<file path="src/rtl/riscv_pkg.sv">
// Shared fetch-side definitions: architectural widths, default reset vector and
// the {pc, instr} entry carried by the instruction queue.
package riscv_pkg;

    localparam int XLEN    = 32;
    localparam int INSTR_W = 32;

    localparam logic [XLEN-1:0] DEFAULT_RESET_PC = 32'h0000_0000;

    typedef struct packed {
        logic [XLEN-1:0]    pc;
        logic [INSTR_W-1:0] instr;
    } fetch_entry_t;

endpackage

</file>
<file path="src/rtl/fetch_fifo.sv">
// Instruction queue between memory response and decode. Simultaneous push/pop is
// legal at any occupancy; flush empties the queue and cancels that cycle's push/pop.
module fetch_fifo
    import riscv_pkg::*;
#(
    parameter int DEPTH = 4,
    localparam int PTR_W = $clog2(DEPTH),
    localparam int CNT_W = PTR_W + 1
) (
    input  logic             clk,
    input  logic             reset,
    input  logic             flush,
    input  logic             push,
    input  fetch_entry_t     push_data,
    input  logic             pop,
    output fetch_entry_t     head,
    output logic [CNT_W-1:0] count
);

    fetch_entry_t     mem [DEPTH];
    logic [PTR_W-1:0] rd_ptr;
    logic [PTR_W-1:0] wr_ptr;
    logic             do_push;
    logic             do_pop;

    assign do_pop  = pop && (count != '0);
    // A full queue can still take a push when the head leaves in the same cycle.
    assign do_push = push && ((count != CNT_W'(DEPTH)) || do_pop);

    always_ff @(posedge clk) begin
        if (reset || flush) begin
            rd_ptr <= '0;
            wr_ptr <= '0;
            count  <= '0;
        end else begin
            if (do_push) wr_ptr <= wr_ptr + PTR_W'(1);
            if (do_pop)  rd_ptr <= rd_ptr + PTR_W'(1);
            count <= count + CNT_W'(do_push) - CNT_W'(do_pop);
        end
    end

    // Storage carries data only, so it is left out of reset.
    always_ff @(posedge clk) begin
        if (do_push && !flush && !reset) mem[wr_ptr] <= push_data;
    end

    assign head = mem[rd_ptr];

endmodule

</file>
<file path="src/rtl/fetch_unit.sv">
// In-order instruction fetch: credit-limited requests, in-order responses queued
// with their PC, and redirects that flush the queue and discard stale responses.
module fetch_unit #(
    parameter int                XLEN     = riscv_pkg::XLEN,
    parameter int                DEPTH    = 4,
    parameter logic [XLEN-1:0]   RESET_PC = riscv_pkg::DEFAULT_RESET_PC
) (
    input  logic                            clk,
    input  logic                            reset,
    output logic                            imem_req,
    output logic [XLEN-1:0]                 imem_addr,
    input  logic                            imem_gnt,
    input  logic                            imem_rvalid,
    input  logic [riscv_pkg::INSTR_W-1:0]   imem_rdata,
    input  logic                            redirect_valid,
    input  logic [XLEN-1:0]                 redirect_pc,
    output logic                            instr_valid,
    output logic [riscv_pkg::INSTR_W-1:0]   instr,
    output logic [XLEN-1:0]                 instr_pc,
    input  logic                            instr_ready
);

    import riscv_pkg::*;

    localparam int CNT_W = $clog2(DEPTH) + 1;

    logic [XLEN-1:0]  fetch_pc;
    logic [XLEN-1:0]  resp_pc;
    logic [XLEN-1:0]  redirect_base;
    logic [CNT_W-1:0] outstanding;
    logic [CNT_W-1:0] drop;
    logic [CNT_W-1:0] count;
    logic [CNT_W:0]   credit_used;
    logic             accept;
    logic             rsp_ok;
    logic             push;
    logic             pop;
    fetch_entry_t     push_entry;
    fetch_entry_t     head;

    // Every queued or in-flight instruction holds one of DEPTH credits, so a
    // response always finds room in the queue.
    assign credit_used   = {1'b0, count} + {1'b0, outstanding};
    assign imem_req      = !reset && !redirect_valid && (credit_used < (CNT_W+1)'(DEPTH));
    assign imem_addr     = fetch_pc;
    assign accept        = imem_req && imem_gnt;
    assign rsp_ok        = imem_rvalid && (outstanding != '0);
    assign push          = rsp_ok && (drop == '0) && !redirect_valid;
    assign redirect_base = {redirect_pc[XLEN-1:2], 2'b00};

    assign instr_valid = !reset && (count != '0);
    assign pop         = instr_valid && instr_ready && !redirect_valid;
    assign instr       = head.instr;
    assign instr_pc    = head.pc;

    always_comb begin
        push_entry       = '0;
        push_entry.pc    = resp_pc;
        push_entry.instr = imem_rdata;
    end

    always_ff @(posedge clk) begin
        if (reset) begin
            fetch_pc    <= RESET_PC;
            resp_pc     <= RESET_PC;
            outstanding <= '0;
            drop        <= '0;
        end else begin
            outstanding <= outstanding + CNT_W'(accept) - CNT_W'(rsp_ok);
            if (redirect_valid) begin
                fetch_pc <= redirect_base;
                resp_pc  <= redirect_base;
                // Everything still in flight after this cycle belongs to the old path.
                drop     <= outstanding - CNT_W'(rsp_ok);
            end else begin
                if (accept) fetch_pc <= fetch_pc + XLEN'(4);
                if (rsp_ok) begin
                    if (drop != '0) drop <= drop - CNT_W'(1);
                    else            resp_pc <= resp_pc + XLEN'(4);
                end
            end
        end
    end

    fetch_fifo #(
        .DEPTH(DEPTH)
    ) u_fifo (
        .clk      (clk),
        .reset    (reset),
        .flush    (redirect_valid),
        .push     (push),
        .push_data(push_entry),
        .pop      (pop),
        .head     (head),
        .count    (count)
    );

endmodule
</file>
<file path="config.mk">
export PLATFORM = asap7
export DESIGN_NAME = fetch_unit
export DESIGN_NICKNAME = d
export VERILOG_FILES = /design/src/rtl/riscv_pkg.sv /design/src/rtl/fetch_fifo.sv /design/src/rtl/fetch_unit.sv
export SDC_FILE = /design/constraint.sdc
export NUM_CORES = 1
export LEC_CHECK = 0
export ABC_AREA = 1
export BUFFER_PORTS_ARGS = -buffer_cell BUFx2_ASAP7_75t_R
export CORE_ASPECT_RATIO = 0.7
export CORE_MARGIN = 1
export CORE_UTILIZATION = 55
export CORNER = TC
export CTS_CLUSTER_DIAMETER = 25
export CTS_CLUSTER_SIZE = 8
export DETAILED_ROUTE_END_ITERATION = 10
export PLACE_DENSITY = 0.86
export RECOVER_POWER = 50
export SETUP_SLACK_MARGIN = 50.0
export SLEW_MARGIN = 20
export SYNTH_ARGS = -nofsm -noshare
export SYNTH_HDL_FRONTEND = slang
export SYNTH_HIERARCHICAL = 1
export SYNTH_MINIMUM_KEEP_SIZE = 0
export SYNTH_SLANG_ARGS = --single-unit
export TNS_END_PERCENT = 30
</file>
<file path="constraint.sdc">
# times in ps, capacitances in fF
create_clock -name clk -period 320 [get_ports clk]
set_input_delay 48 -clock clk [delete_from_list [all_inputs] [get_ports clk]]
set_output_delay 48 -clock clk [all_outputs]
set_load 0.5 [all_outputs]
</file>
==> reports/qor.json, run 1 <==
{
  "status": "finished with violations",
  "failed_checks": "negative setup slack",
  "cts-root-buf": "BUFx8_ASAP7_75t_R",
  "placement_rows": 70,
  "worst_ep_required_time_ps": 272,
  "first_global_vias": 20000,
  "post-synth-top-area-fraction_pct": 33.7,
  "critical_path_type": "register to output pin",
  "max_slew_margin_pct": 41.7,
  "min_period_over_period_pct": 119,
  "synth_commonest_cells": "INVx1_ASAP7_75t_R (404), DFFHQNx1_ASAP7_75t_R (331), NAND2x1_ASAP7_75t_R (305)",
  "post-route-drc-count": 0,
  "cts.clk_slew.worst_paths_ps": 10,
  "netlist_instances": 2259,
  "final.min_clock_period_ps": 380,
  "pwr_per_cell_area_nw_per_um2": 11900,
  "insertedDiodeCount": 0,
  "detailed_place_hpwl_um": 4010,
  "placed_area_um2": 302,
  "htree_num_levels": 2,
  "drt_wl_total_um": 7220,
  "count_of_input_and_output_buffers": 163,
  "leading_cell_type_by_number_of_instances_after_synthesis": "INVx1_ASAP7_75t_R",
  "pin_count_of_the_biggest_net_entering_global_routing": 66,
  "detailedRoute.firstIterationViolations": 348,
  "place_congestion": 0.577,
  "seq_power_share_pct": 37.1,
  "dr.pass1.iters": 4,
  "max_cap_violations": 0,
  "ir_drop_uv": 6960,
  "net-switching-power_mw": 1.19,
  "worst-slew-pin-transition_ps": 187,
  "kind_of_end_point_of_the_critical_path": "output pin",
  "yosys_warnings": 33,
  "layout.nets": 2780,
  "yosysSeqAreaShare_pct": 33.7,
  "cp-start-kind": "register",
  "timing.clock.skew_ps": 10.1,
  "grtUsageTotal_pct": 12.8,
  "grt_overflow_total": 0,
  "clock_latency_ps": 98,
  "die_boundary_width_um": 29.3,
  "initial_utilization_pct": 55.6,
  "post_synth_num_cell_types": 38,
  "floorplan.die_area_um2": 617,
  "area_growth_pct": 22.5,
  "postSynth.topFlopCell": "DFFHQNx1_ASAP7_75t_R",
  "final_layout_size_suffix_gt1_share_pct": 33.9,
  "post_synth_instance_area_um2": 286,
  "crit_arrival_ps": 332,
  "postLayoutCellArea_um2": 350,
  "slowest_stage_cell_cp": "DFFHQNx2_ASAP7_75t_R",
  "io_pins": 168,
  "clock_path_buffers": 3,
  "timing.final.ws_setup_ps": -60.2,
  "final.fill_count": 1981,
  "sw_frac_of_total_pct": 28.6,
  "cp_cell_sequence": "BUFx10, AO21x1, AO21x1, NAND2x1, BUFx3",
  "synth.avg_cell_area_um2": 0.127,
  "slew_violations": 0,
  "worst_hold_path_type": "input pin to register",
  "floorplan.core_area_um2": 514,
  "fraction_of_power_consumed_by_the_clock_network_pct": 37.5,
  "vias_per_cell": 7.46,
  "synth_top_cell_by_area": "DFFHQNx1_ASAP7_75t_R",
  "ys_async_sr_fraction_pct": 0,
  "fin_tns_setup_ps": -7663,
  "cts_inserted_buffers": 47,
  "maxClockFrequency_mhz": 2630,
  "leakagePower_nw": 381,
  "drtAntennaViolNets": 0,
  "synthTopCellsByArea": "DFFHQNx1_ASAP7_75t_R (34%), NAND2x1_ASAP7_75t_R (9.3%), AO21x1_ASAP7_75t_R (9.2%)",
  "routed_wirelength_normalized_by_instance_count_um": 2.50,
  "tritoncts_num_sinks": 331,
  "number_of_register_bits_inferred_by_synthesis": 331,
  "power.internal_mw": 2.98,
  "final-hold-violation-count": 0,
  "part_of_the_power_in_combinational_logic_pct": 25.4,
  "grt_pass1_wl_um": 10200,
  "worstPathMaxFanout": 64,
  "cpMostUsedCell": "AO21x1_ASAP7_75t_R",
  "setup_viol_count_final": 343,
  "tritoncts_clock_tree": "done",
  "rsz0062_at_grt": "true",
  "route.vias.total": 21600,
  "chipHeight_um": 21.1,
  "slowest_delay_ps": 67
}
## critical path: cells and delay by family (launching register included)
family          cells  cell delay (ps)
flops               1               67
compound gates      2               61
simple gates        1               17
buf+inv             2               62
## metrics by stage
stage          instances  util, %  setup slack (ps)  power, mW  hold slack [ps]
2_1_floorplan       2264        -             -29.1       2.29             54.3
3_3_place_gp        2601     58.7             -9.31       2.50             62.4
3_5_place_dp        2601     58.7             -9.29       2.52             64.3
4_1_cts             2849     66.4             -45.7       4.11            0.388
5_1_grt             2893     68.1             -66.5       4.27             1.49
6_report            2893     68.1             -60.2       4.18             3.61
## logic make-up after synthesis
| logic type | after synthesis | synth area share, % |
|---|---|---|
| adders and majority gates | 2 | 0.143 |
| DFF | 331 | 33.7 |
| other | 1 | 0.0153 |
| and+or+nand+nor | 639 | 26.5 |
| xor gates and xnor gates | 16 | 0.897 |
| AOI/OAI and AO/OA | 715 | 26.1 |
| buffers and inverters | 555 | 12.6 |
## cell usage in the layout (no fill, tap or decap), types with 4 or more instances in the layout
| master | instances |
|---|---|
| OA21x2_ASAP7_75t_R | 49 |
| NAND3x1_ASAP7_75t_R | 13 |
| NOR2x1_ASAP7_75t_R | 63 |
| BUFx3_ASAP7_75t_R | 121 |
| AND2x2_ASAP7_75t_R | 27 |
| BUFx2_ASAP7_75t_R | 296 |
| INVx2_ASAP7_75t_R | 10 |
| BUFx12f_ASAP7_75t_R | 39 |
| BUFx6f_ASAP7_75t_R | 65 |
| NAND2x2_ASAP7_75t_R | 75 |
| NOR3x2_ASAP7_75t_R | 64 |
| OAI21x1_ASAP7_75t_R | 216 |
| XOR2x2_ASAP7_75t_R | 14 |
| BUFx10_ASAP7_75t_R | 4 |
| OR3x1_ASAP7_75t_R | 22 |
| AOI22x1_ASAP7_75t_R | 16 |
| TIELOx1_ASAP7_75t_R | 6 |
| AND3x1_ASAP7_75t_R | 27 |
| BUFx16f_ASAP7_75t_R | 49 |
| DFFHQNx1_ASAP7_75t_R | 327 |
| OR4x1_ASAP7_75t_R | 10 |
| INVx1_ASAP7_75t_R | 399 |
| NOR2x2_ASAP7_75t_R | 68 |
| BUFx8_ASAP7_75t_R | 11 |
| NAND2x1_ASAP7_75t_R | 255 |
| AOI21x1_ASAP7_75t_R | 127 |
| AO21x1_ASAP7_75t_R | 300 |
## power by group through the flow
| stage | Combinational [mW] | Sequential (mW) | Clock (mW) |
|---|---|---|---|
| floorplan | 0.728 | 1.56 | 0 |
| global placement | 0.935 | 1.57 | 0 |
| detailed placement | 0.948 | 1.57 | 0 |
| CTS | 1.01 | 1.55 | 1.56 |
| global route | 1.11 | 1.55 | 1.61 |
| finish | 1.06 | 1.55 | 1.57 |
## layer usage
metal  vias up  part of all wire, %  track usage [%]  wire length, µm
M1        7965                    -                -                -
M2       11600                   33             29.3             2400
M3        1719                   50             27.0             3630
M4         276                   13             3.42              941
M5           0                  3.4             2.42              246
M6           0                    0                0                0
M7           -                    0                0                0
## path summary, 6_finish.rpt
| path | end | start | slack (ps) | cells after the start |
|---|---|---|---|---|
| max | instr_pc[13] | register | -60 | 5 |
| min | u_fifo/mem[2][30] | imem_rdata[30] | 4 | 4 |
| max reg2reg | u_fifo/mem[0][35] | u_fifo/count[1] | -35 | 13 |
| min reg2reg | u_fifo/mem[3][22] | u_fifo/mem[3][22] | 66 | 3 |
## area by class of cell
| cell class | count | area [µm²] | share of cell area, % |
|---|---|---|---|
| inverters | 413 | 18.5 | 5.28 |
| multi-input cells | 1372 | 157 | 44.8 |
| clock buffers | 56 | 15.4 | 4.39 |
| flip-flops and latches | 331 | 96.6 | 27.6 |
| repair inverters | 1 | 0.117 | 0.0333 |
| clock inverters | 2 | 0.758 | 0.216 |
| repair buffers | 536 | 56.7 | 16.2 |
| tie cells | 6 | 0.262 | 0.0749 |
| well taps | 176 | 5.13 | 1.46 |
## registers in the layout, summed over array words and instances (netlist names), named ones only
signal,cells
drop,3
imem_addr,30
outstanding,3
resp_pc,30
u_fifo/count,3
u_fifo/mem,256
u_fifo/rd_ptr,2
u_fifo/wr_ptr,2
## what timing repair did
item | 4_1_cts | 5_1_grt
setup buffers | 22 | 29
pin swaps | 20 | 50
gates resized for setup | 145 | 105
hold buffers | 142 | 2
cloned | 26 | 13
setup endpoints to repair | 373 | 386
endpoints found under the hold margin | 179 | 2
(Power assumes the default switching activity.)
==> inputs of run 2 (changes only) <==
--- a/config.mk
+++ b/config.mk
@@ -15,7 +15,7 @@
 export CTS_CLUSTER_SIZE = 8
 export DETAILED_ROUTE_END_ITERATION = 10
 export PLACE_DENSITY = 0.86
-export RECOVER_POWER = 50
+export RECOVER_POWER = 25
 export SETUP_SLACK_MARGIN = 50.0
 export SLEW_MARGIN = 20
 export SYNTH_ARGS = -nofsm -noshare
==> reports/qor.json, run 2 (synthesis gave the netlist of run 1 again) <==
{
  "cp-start-kind": {"value": "register", "change": "unchanged"},
  "failed_checks": {"value": "negative setup slack", "change": "unchanged"},
  "postLayoutCellArea": {"value": 351, "unit": "µm²", "change": "was 350 µm²"},
  "post-route-drc-count": {"value": 0, "change": "unchanged"},
  "first_global_vias": {"value": 20000, "change": "unchanged"},
  "clock_path_buffers": {"value": 3, "change": "unchanged"},
  "vias_per_cell": {"value": 7.47, "change": "was 7.46"},
  "tritoncts_clock_tree": {"value": "done", "change": "unchanged"},
  "setup_viol_count_final": {"value": 343, "change": "unchanged"},
  "tritoncts_num_sinks": {"value": 331, "change": "unchanged"},
  "place_congestion": {"value": 0.577, "change": "unchanged"},
  "ir_drop": {"value": 6960, "unit": "µV", "change": "about the same"},
  "min_period_over_period": {"value": 120, "unit": "%", "change": "was 119%"},
  "final_common_cell": {"value": "INVx1_ASAP7_75t_R", "change": "unchanged"},
  "worstPathMaxFanout": {"value": 64, "change": "unchanged"},
  "final.fill_count": {"value": 1978, "change": "was 1,981"},
  "insertedDiodeCount": {"value": 0, "change": "unchanged"},
  "die_boundary_width": {"value": 29.3, "unit": "µm", "change": "unchanged"},
  "preCtsSetupSlack": {"value": -9.29, "unit": "ps", "change": "unchanged"},
  "power.internal": {"value": 2.98, "unit": "mW", "change": "about the same"},
  "worst_ep_required_time": {"value": 272, "unit": "ps", "change": "about the same"},
  "cts-root-buf": {"value": "BUFx8_ASAP7_75t_R", "change": "unchanged"},
  "detailedRoute.firstIterationViolations": {"value": 350, "change": "was 348"},
  "htree_num_levels": {"value": 2, "change": "unchanged"},
  "net-switching-power": {"value": 1.19, "unit": "mW", "change": "about the same"},
  "leakagePower": {"value": 381, "unit": "nW", "change": "about the same"},
  "clock_latency": {"value": 98, "unit": "ps", "change": "about the same"},
  "placed_area": {"value": 302, "unit": "µm²", "change": "unchanged"},
  "chipHeight": {"value": 21.1, "unit": "µm", "change": "unchanged"},
  "timing.final.ws_setup": {"value": -62.8, "unit": "ps", "change": "was -60.2 ps"},
  "seq_power_share": {"value": 37.1, "unit": "%", "change": "about the same"},
  "final-hold-violation-count": {"value": 0, "change": "unchanged"},
  "drt-m2-wl": {"value": 2410, "unit": "µm", "change": "was 2400 µm"},
  "final_layout_size_suffix_gt1_share": {"value": 34.0, "unit": "%", "change": "was 33.9%"},
  "placement_rows": {"value": 70, "change": "unchanged"},
  "grt_pass1_wl": {"value": 10200, "unit": "µm", "change": "unchanged"},
  "fin_tns_setup": {"value": -7817, "unit": "ps", "change": "was -7663 ps"},
  "final.min_clock_period": {"value": 383, "unit": "ps", "change": "was 380 ps"},
  "drt_wl_total": {"value": 7230, "unit": "µm", "change": "was 7220 µm"},
  "layout.cells.most_common_list": {"value": "INVx1_ASAP7_75t_R (398), DFFHQNx1_ASAP7_75t_R (327), AO21x1_ASAP7_75t_R (300)", "change": "was INVx1_ASAP7_75t_R (399), DFFHQNx1_ASAP7_75t_R (327), AO21x1_ASAP7_75t_R (300)"},
  "part_of_the_power_in_combinational_logic": {"value": 25.4, "unit": "%", "change": "about the same"},
  "layout.core_utilization": {"value": 68.2, "unit": "%", "change": "was 68.1%"},
  "largest_reg_flops": {"value": 256, "change": "unchanged"},
  "layout.nets": {"value": 2780, "change": "unchanged"},
  "max_cap_violations": {"value": 0, "change": "unchanged"},
  "critical_path_type": {"value": "register to output pin", "change": "unchanged"},
  "grtUsageTotal": {"value": 12.8, "unit": "%", "change": "unchanged"},
  "count_of_input_and_output_buffers": {"value": 163, "change": "unchanged"},
  "status": {"value": "finished with violations", "change": "unchanged"},
  "dp_cells": {"value": 2601, "change": "unchanged"},
  "pwr_per_cell_area": {"value": 11900, "unit": "nW/µm²", "change": "about the same"},
  "kind_of_end_point_of_the_critical_path": {"value": "output pin", "change": "unchanged"},
  "area_growth": {"value": 22.5, "unit": "%", "change": "about the same"},
  "route.m3.wl": {"value": 3630, "unit": "µm", "change": "about the same"},
  "cts_inserted_buffers": {"value": 47, "change": "unchanged"},
  "worst_hold_path_type": {"value": "input pin to register", "change": "unchanged"},
  "largest_register": {"value": "u_fifo/mem", "change": "unchanged"},
  "sw_frac_of_total": {"value": 28.6, "unit": "%", "change": "about the same"},
  "crit_arrival": {"value": 335, "unit": "ps", "change": "was 332 ps"},
  "regToRegStartpoint": {"value": "u_fifo/count[0]", "change": "was u_fifo/count[1]"},
  "route.vias.total": {"value": 21600, "change": "about the same"},
  "drtAntennaViolNets": {"value": 0, "change": "unchanged"},
  "grt_overflow_total": {"value": 0, "change": "unchanged"},
  "io_pins": {"value": 168, "change": "unchanged"},
  "maxClockFrequency": {"value": 2610, "unit": "MHz", "change": "was 2630 MHz"},
  "pin_count_of_the_biggest_net_entering_global_routing": {"value": 66, "change": "unchanged"},
  "worst-slew-pin-transition": {"value": 196, "unit": "ps", "change": "was 187 ps"},
  "routed_m4_length": {"value": 938, "unit": "µm", "change": "was 941 µm"},
  "floorplan.die_area": {"value": 617, "unit": "µm²", "change": "unchanged"},
  "power.total": {"value": 4.18, "unit": "mW", "change": "about the same"},
  "dr.pass1.iters": {"value": 4, "change": "unchanged"},
  "detailed_place_hpwl": {"value": 4010, "unit": "µm", "change": "unchanged"},
  "initial_utilization": {"value": 55.6, "unit": "%", "change": "unchanged"},
  "rsz0062_at_grt": {"value": "true", "change": "unchanged"},
  "final_cell_count_no_fill": {"value": 2893, "change": "unchanged"},
  "holdWs": {"value": 3.61, "unit": "ps", "change": "about the same"},
  "floorplan.core_area": {"value": 514, "unit": "µm²", "change": "unchanged"},
  "cts.clk_slew.worst_paths": {"value": 10, "unit": "ps", "change": "about the same"},
  "hold_path.startpoint": {"value": "imem_rdata[30]", "change": "unchanged"},
  "fraction_of_power_consumed_by_the_clock_network": {"value": 37.5, "unit": "%", "change": "about the same"},
  "highest-signal-layer": {"value": "M5", "change": "unchanged"},
  "routed_wirelength_normalized_by_instance_count": {"value": 2.50, "unit": "µm", "change": "about the same"},
  "slew_violations": {"value": 0, "change": "unchanged"},
  "max_slew_margin": {"value": 38.6, "unit": "%", "change": "was 41.7%"},
  "timing.clock.skew": {"value": 10.4, "unit": "ps", "change": "was 10.1 ps"}
}
run 2: power groups by stage:
stage	clock (mW)	sequential, mW	combinational, mW
final	1.57	1.55	1.06
after global routing	1.61	1.55	1.11
after CTS	1.56	1.55	1.01
after detailed placement	0	1.57	0.948
after global placement	0	1.57	0.935
after floorplan	0	1.56	0.728
run 2: critical path: stages, from the launching register on:
cell and delay [ps]:
DFFHQNx2_ASAP7_75t_R 68, BUFx10_ASAP7_75t_R 40, AO21x1_ASAP7_75t_R 37, AO21x1_ASAP7_75t_R 24, NAND2x1_ASAP7_75t_R 17, BUFx3_ASAP7_75t_R 21
run 2: what timing repair did:
action,in CTS,in global routing
setup buffers,22,29
pin swaps,20,50
endpoints found under the hold margin,179,2
cloned,26,13
hold buffers,142,2
resized for setup,145,105
endpoints found under the setup margin,373,386
run 2: cell type report:
cell class              instances  area (µm²)  share of cell area (%)
repair buffers                536        56.8                    16.2
clock buffers                  56        15.4                    4.38
inverters                     413        18.5                    5.28
multi-input cells            1372         157                    44.8
well taps                     176        5.13                    1.46
tie cells                       6       0.262                  0.0749
repair inverters                1       0.117                  0.0333
clock inverters                 2       0.758                   0.216
flip-flops and latches        331        96.6                    27.6
run 2: final timing paths:
path,end,slack (ps),depth (start not counted)
worst max-delay path,instr_pc[13],-63,5
worst min register to register,u_fifo/mem[3][22],66,3
worst max register to register,u_fifo/mem[0][35],-34,13
worst min-delay path,u_fifo/mem[2][30],4,4
run 2: routing by layer:
layer  GRT usage, %  vias to the layer above
M3             27.0                     1750
M4             3.42                      274
M7                0                        -
M5             2.42                        0
M6                0                        0
M1                -                     7965
M2             29.3                    11600
==> inputs of run 3 (changes only) <==
--- a/config.mk
+++ b/config.mk
@@ -5,7 +5,6 @@
 export SDC_FILE = /design/constraint.sdc
 export NUM_CORES = 1
 export LEC_CHECK = 0
-export ABC_AREA = 1
 export BUFFER_PORTS_ARGS = -buffer_cell BUFx2_ASAP7_75t_R
 export CORE_ASPECT_RATIO = 0.7
 export CORE_MARGIN = 1
==> reports/qor.json, run 3 <==
{
  "synth.avg_cell_area": {"value": 0.123, "unit": "µm²", "change": "was 0.127 µm²"},
  "insertedDiodeCount": {"value": 0, "change": "unchanged"},
  "htree_num_levels": {"value": 2, "change": "unchanged"},
  "layout.cells.most_common_list": {"value": "DFFHQNx1_ASAP7_75t_R (328), INVx1_ASAP7_75t_R (273), AO21x1_ASAP7_75t_R (270)", "change": "was INVx1_ASAP7_75t_R (398), DFFHQNx1_ASAP7_75t_R (327), AO21x1_ASAP7_75t_R (300)"},
  "timing.clock.skew": {"value": 10.6, "unit": "ps", "change": "was 10.4 ps"},
  "first_global_vias": {"value": 18700, "change": "was 20,000"},
  "kind_of_end_point_of_the_critical_path": {"value": "output pin", "change": "unchanged"},
  "leakagePower": {"value": 330, "unit": "nW", "change": "was 381 nW"},
  "worstPathMaxFanout": {"value": 38, "change": "was 64"},
  "ys_async_sr_fraction": {"value": 0, "unit": "%", "change": "unchanged"},
  "setup.reg_to_reg.worst_slack": {"value": -32, "unit": "ps", "change": "was -34 ps"},
  "hold_path.startpoint": {"value": "imem_rdata[3]", "change": "was imem_rdata[30]"},
  "critical_path_type": {"value": "register to output pin", "change": "unchanged"},
  "post-synth-top-area-fraction": {"value": 39.3, "unit": "%", "change": "was 33.7%"},
  "worst-slew-pin-transition": {"value": 165, "unit": "ps", "change": "was 196 ps"},
  "vias_per_cell": {"value": 8.08, "change": "was 7.47"},
  "placed_area": {"value": 263, "unit": "µm²", "change": "was 302 µm²"},
  "fraction_of_power_consumed_by_the_clock_network": {"value": 36.8, "unit": "%", "change": "was 37.5%"},
  "cts.clk_slew.worst_paths": {"value": 11, "unit": "ps", "change": "was 10 ps"},
  "area_growth": {"value": 22.6, "unit": "%", "change": "was 22.5%"},
  "ir_drop": {"value": 7340, "unit": "µV", "change": "was 6960 µV"},
  "netlist_instances": {"value": 1993, "change": "was 2,259"},
  "largest_reg_flops": {"value": 256, "change": "unchanged"},
  "drtAntennaViolNets": {"value": 0, "change": "unchanged"},
  "regToRegStartpoint": {"value": "drop[1]", "change": "was u_fifo/count[0]"},
  "pin_count_of_the_biggest_net_entering_global_routing": {"value": 71, "change": "was 66"},
  "detailed_place_hpwl": {"value": 3700, "unit": "µm", "change": "was 4010 µm"},
  "post_synth_instance_area": {"value": 246, "unit": "µm²", "change": "was 286 µm²"},
  "globalRoutem2Util": {"value": 31.1, "unit": "%", "change": "was 29.3%"},
  "floorplan.die_area": {"value": 537, "unit": "µm²", "change": "was 617 µm²"},
  "crit_arrival": {"value": 346, "unit": "ps", "change": "was 335 ps"},
  "cp-start-kind": {"value": "register", "change": "unchanged"},
  "sw_frac_of_total": {"value": 26.8, "unit": "%", "change": "was 28.6%"},
  "cp-endpoint": {"value": "instr[13]", "change": "was instr_pc[13]"},
  "synth_commonest_cells": {"value": "DFFHQNx1_ASAP7_75t_R (331), INVx1_ASAP7_75t_R (278), AO21x1_ASAP7_75t_R (270)", "change": "was INVx1_ASAP7_75t_R (404), DFFHQNx1_ASAP7_75t_R (331), NAND2x1_ASAP7_75t_R (305)"},
  "groute.layer.m3.usage": {"value": 28.6, "unit": "%", "change": "was 27.0%"},
  "timing.final.ws_setup": {"value": -73.9, "unit": "ps", "change": "was -62.8 ps"},
  "r2r_end": {"value": "u_fifo/mem[1][21]", "change": "was u_fifo/mem[0][35]"},
  "post-route-drc-count": {"value": 0, "change": "unchanged"},
  "seq_power_share": {"value": 37.3, "unit": "%", "change": "was 37.1%"},
  "leading_cell_type_by_number_of_instances_after_synthesis": {"value": "DFFHQNx1_ASAP7_75t_R", "change": "was INVx1_ASAP7_75t_R"},
  "count_of_input_and_output_buffers": {"value": 163, "change": "unchanged"},
  "drt_wl_total": {"value": 6570, "unit": "µm", "change": "was 7230 µm"},
  "m4_usage": {"value": 3.69, "unit": "%", "change": "was 3.42%"},
  "cts_inserted_buffers": {"value": 47, "change": "unchanged"},
  "multi_input_comb_area": {"value": 123, "unit": "µm²", "change": "was 157 µm²"},
  "dr.pass1.iters": {"value": 4, "change": "unchanged"},
  "final.min_clock_period": {"value": 394, "unit": "ps", "change": "was 383 ps"},
  "die_boundary_width": {"value": 27.3, "unit": "µm", "change": "was 29.3 µm"},
  "ff2ff_path_depth": {"value": 11, "change": "was 13"},
  "route.vias.total": {"value": 20500, "change": "was 21,600"},
  "yosys_warnings": {"value": 33, "change": "unchanged"},
  "min_period_over_period": {"value": 123, "unit": "%", "change": "was 120%"},
  "final-hold-violation-count": {"value": 0, "change": "unchanged"},
  "busiest_grt_layer": {"value": "M2", "change": "unchanged"},
  "cts-root-buf": {"value": "BUFx8_ASAP7_75t_R", "change": "unchanged"},
  "tritoncts_num_sinks": {"value": 331, "change": "unchanged"},
  "final_common_cell": {"value": "DFFHQNx1_ASAP7_75t_R", "change": "was INVx1_ASAP7_75t_R"},
  "floorplan.core_area": {"value": 443, "unit": "µm²", "change": "was 514 µm²"},
  "pwr_per_cell_area": {"value": 14700, "unit": "nW/µm²", "change": "was 11,900 nW/µm²"},
  "layout.core_utilization": {"value": 68.1, "unit": "%", "change": "was 68.2%"},
  "chipHeight": {"value": 19.7, "unit": "µm", "change": "was 21.1 µm"},
  "place_congestion": {"value": 0.577, "change": "unchanged"},
  "clock_latency": {"value": 97, "unit": "ps", "change": "was 98 ps"},
  "worst_hold_path_type": {"value": "input pin to register", "change": "unchanged"},
  "final.fill_count": {"value": 1709, "change": "was 1,978"},
  "placement_rows": {"value": 65, "change": "was 70"},
  "postLayoutCellArea": {"value": 301, "unit": "µm²", "change": "was 351 µm²"},
  "postSynth.topFlopCell": {"value": "DFFHQNx1_ASAP7_75t_R", "change": "unchanged"},
  "part_of_the_power_in_combinational_logic": {"value": 25.9, "unit": "%", "change": "was 25.4%"},
  "max_cap_violations": {"value": 0, "change": "unchanged"},
  "yosysSeqAreaShare": {"value": 39.3, "unit": "%", "change": "was 33.7%"},
  "power.total": {"value": 4.42, "unit": "mW", "change": "was 4.18 mW"},
  "rsz0062_at_grt": {"value": "true", "change": "unchanged"},
  "synth_top_cell_by_area": {"value": "DFFHQNx1_ASAP7_75t_R", "change": "unchanged"},
  "largest_register": {"value": "u_fifo/mem", "change": "unchanged"},
  "post_synth_num_cell_types": {"value": 50, "change": "was 38"},
  "status": {"value": "finished with violations", "change": "unchanged"},
  "initial_utilization": {"value": 55.5, "unit": "%", "change": "was 55.6%"},
  "regArea": {"value": 96.6, "unit": "µm²", "change": "about the same"},
  "setup_viol_count_final": {"value": 272, "change": "was 343"},
  "detailedRoute.firstIterationViolations": {"value": 485, "change": "was 350"},
  "clock_path_buffers": {"value": 3, "change": "unchanged"},
  "grtUsageTotal": {"value": 13.7, "unit": "%", "change": "was 12.8%"},
  "tritoncts_clock_tree": {"value": "done", "change": "unchanged"},
  "layout.nets": {"value": 2432, "change": "was 2,780"},
  "power.internal": {"value": 3.24, "unit": "mW", "change": "was 2.98 mW"},
  "slew_violations": {"value": 0, "change": "unchanged"},
  "number_of_register_bits_inferred_by_synthesis": {"value": 331, "change": "unchanged"},
  "grt_pass1_wl": {"value": 9530, "unit": "µm", "change": "was 10,200 µm"},
  "routed_wirelength_normalized_by_instance_count": {"value": 2.59, "unit": "µm", "change": "was 2.50 µm"},
  "max_slew_margin": {"value": 48.3, "unit": "%", "change": "was 38.6%"},
  "final_layout_size_suffix_gt1_share": {"value": 37.4, "unit": "%", "change": "was 34.0%"},
  "synthTopCellsByArea": {"value": "DFFHQNx1_ASAP7_75t_R (39%), AO21x1_ASAP7_75t_R (9.6%), AOI21x1_ASAP7_75t_R (6.9%)", "change": "was DFFHQNx1_ASAP7_75t_R (34%), NAND2x1_ASAP7_75t_R (9.3%), AO21x1_ASAP7_75t_R (9.2%)"},
  "maxClockFrequency": {"value": 2540, "unit": "MHz", "change": "was 2610 MHz"},
  "grt_overflow_total": {"value": 0, "change": "unchanged"},
  "net-switching-power": {"value": 1.18, "unit": "mW", "change": "was 1.19 mW"},
  "worst_ep_required_time": {"value": 272, "unit": "ps", "change": "about the same"},
  "failed_checks": {"value": "negative setup slack", "change": "unchanged"},
  "io_pins": {"value": 168, "change": "unchanged"}
}
[run 3: changes by cell type in the layout (fill, tap and decap cells not counted), sizes merged, moves of 18 or more]
cell   change
NAND2    -237
OAI21    -204
INV      -136
OR3       +85
OA211     +71
OA21      +68
NOR3      -65
BUF       -63
AND3      +53
AO21      +34
NOR2      -27
XNOR2     +23
AOI21     +19
OR2       +18
[run 3: timing repair]
action	CTS	global route
endpoints found under the setup margin	386	391
gates cloned	22	10
resized for setup	109	40
setup buffers	21	7
pin swaps	31	42
hold endpoints to repair	172	0
hold buffers	102	0
[run 3: kinds of logic (layout without fill, tap and decap cells)]
group                    count (synthesis)  count (layout)  share of synthesized area (%)
adder cells (fa/ha/maj)                  3               3                          0.220
AND/OR/NAND/NOR                        480             481                           17.6
AO/OA/AOI/OAI                          718             718                           30.2
XOR/XNOR                                27              27                           1.77
flip-flops                             331             331                           39.3
buffers and inverters                  433             808                           10.9
other                                    1              10                         0.0178
[run 3: worst max-delay path: stages (launching register included)]
cell                  delay (ps)
DFFHQNx3_ASAP7_75t_R          73
BUFx12f_ASAP7_75t_R           29
BUFx16f_ASAP7_75t_R           26
NAND2x1_ASAP7_75t_R           27
OA211x2_ASAP7_75t_R           32
AO21x1_ASAP7_75t_R            19
BUFx2_ASAP7_75t_R             21
[run 3: worst min-delay path by stage]
stage	end	slack [ps]	cells after the start
CTS	u_fifo/mem[1][3]	4	4
global route	imem_addr[12]	5	4
finish	u_fifo/mem[1][3]	5	4
detailed placement	register	65	2
floorplan	imem_addr[16]	54	2
global placement	register	63	2
[run 3: metrics by stage]
| step | setup TNS [ps] | hold WS, ps | instances | setup slack [ps] |
|---|---|---|---|---|
| 2_1_floorplan | -8652 | 53.9 | 2002 | -49.3 |
| 3_3_place_gp | -1246 | 62.9 | 2312 | -17.2 |
| 3_5_place_dp | -1752 | 64.6 | 2312 | -21.5 |
| 4_1_cts | -5663 | 3.61 | 2524 | -51.0 |
| 5_1_grt | -8546 | 5.02 | 2541 | -63.1 |
| 6_report | -6775 | 5.44 | 2541 | -73.9 |
[run 3: area by class of cell]
cell class | instances | area share [%]
Timing Repair Buffer | 463 | 15.8
Multi-Input combinational cell | 1229 | 40.7
Tie cell | 10 | 0.145
Clock inverter | 1 | 0.145
Inverter | 278 | 4.09
Tap cell | 163 | 1.58
Clock buffer | 66 | 5.51
Sequential cell | 331 | 32.1
[run 3: routing by layer]
metal  routed length (µm)  share of wire (%)
M4                   1020                 16
M6                      4              0.061
M3                   3230                 49
M2                   2060                 31
M5                    252                3.8
M7                      0                  0
[run 3: power by group through the flow]
stage	clock network, mW	logic, mW	registers (mW)
after CTS	1.62	1.09	1.64
after global routing	1.67	1.19	1.66
final	1.63	1.15	1.65
after global placement	0	0.995	1.67
after detailed placement	0	1.01	1.67
after floorplan	0	0.734	1.67
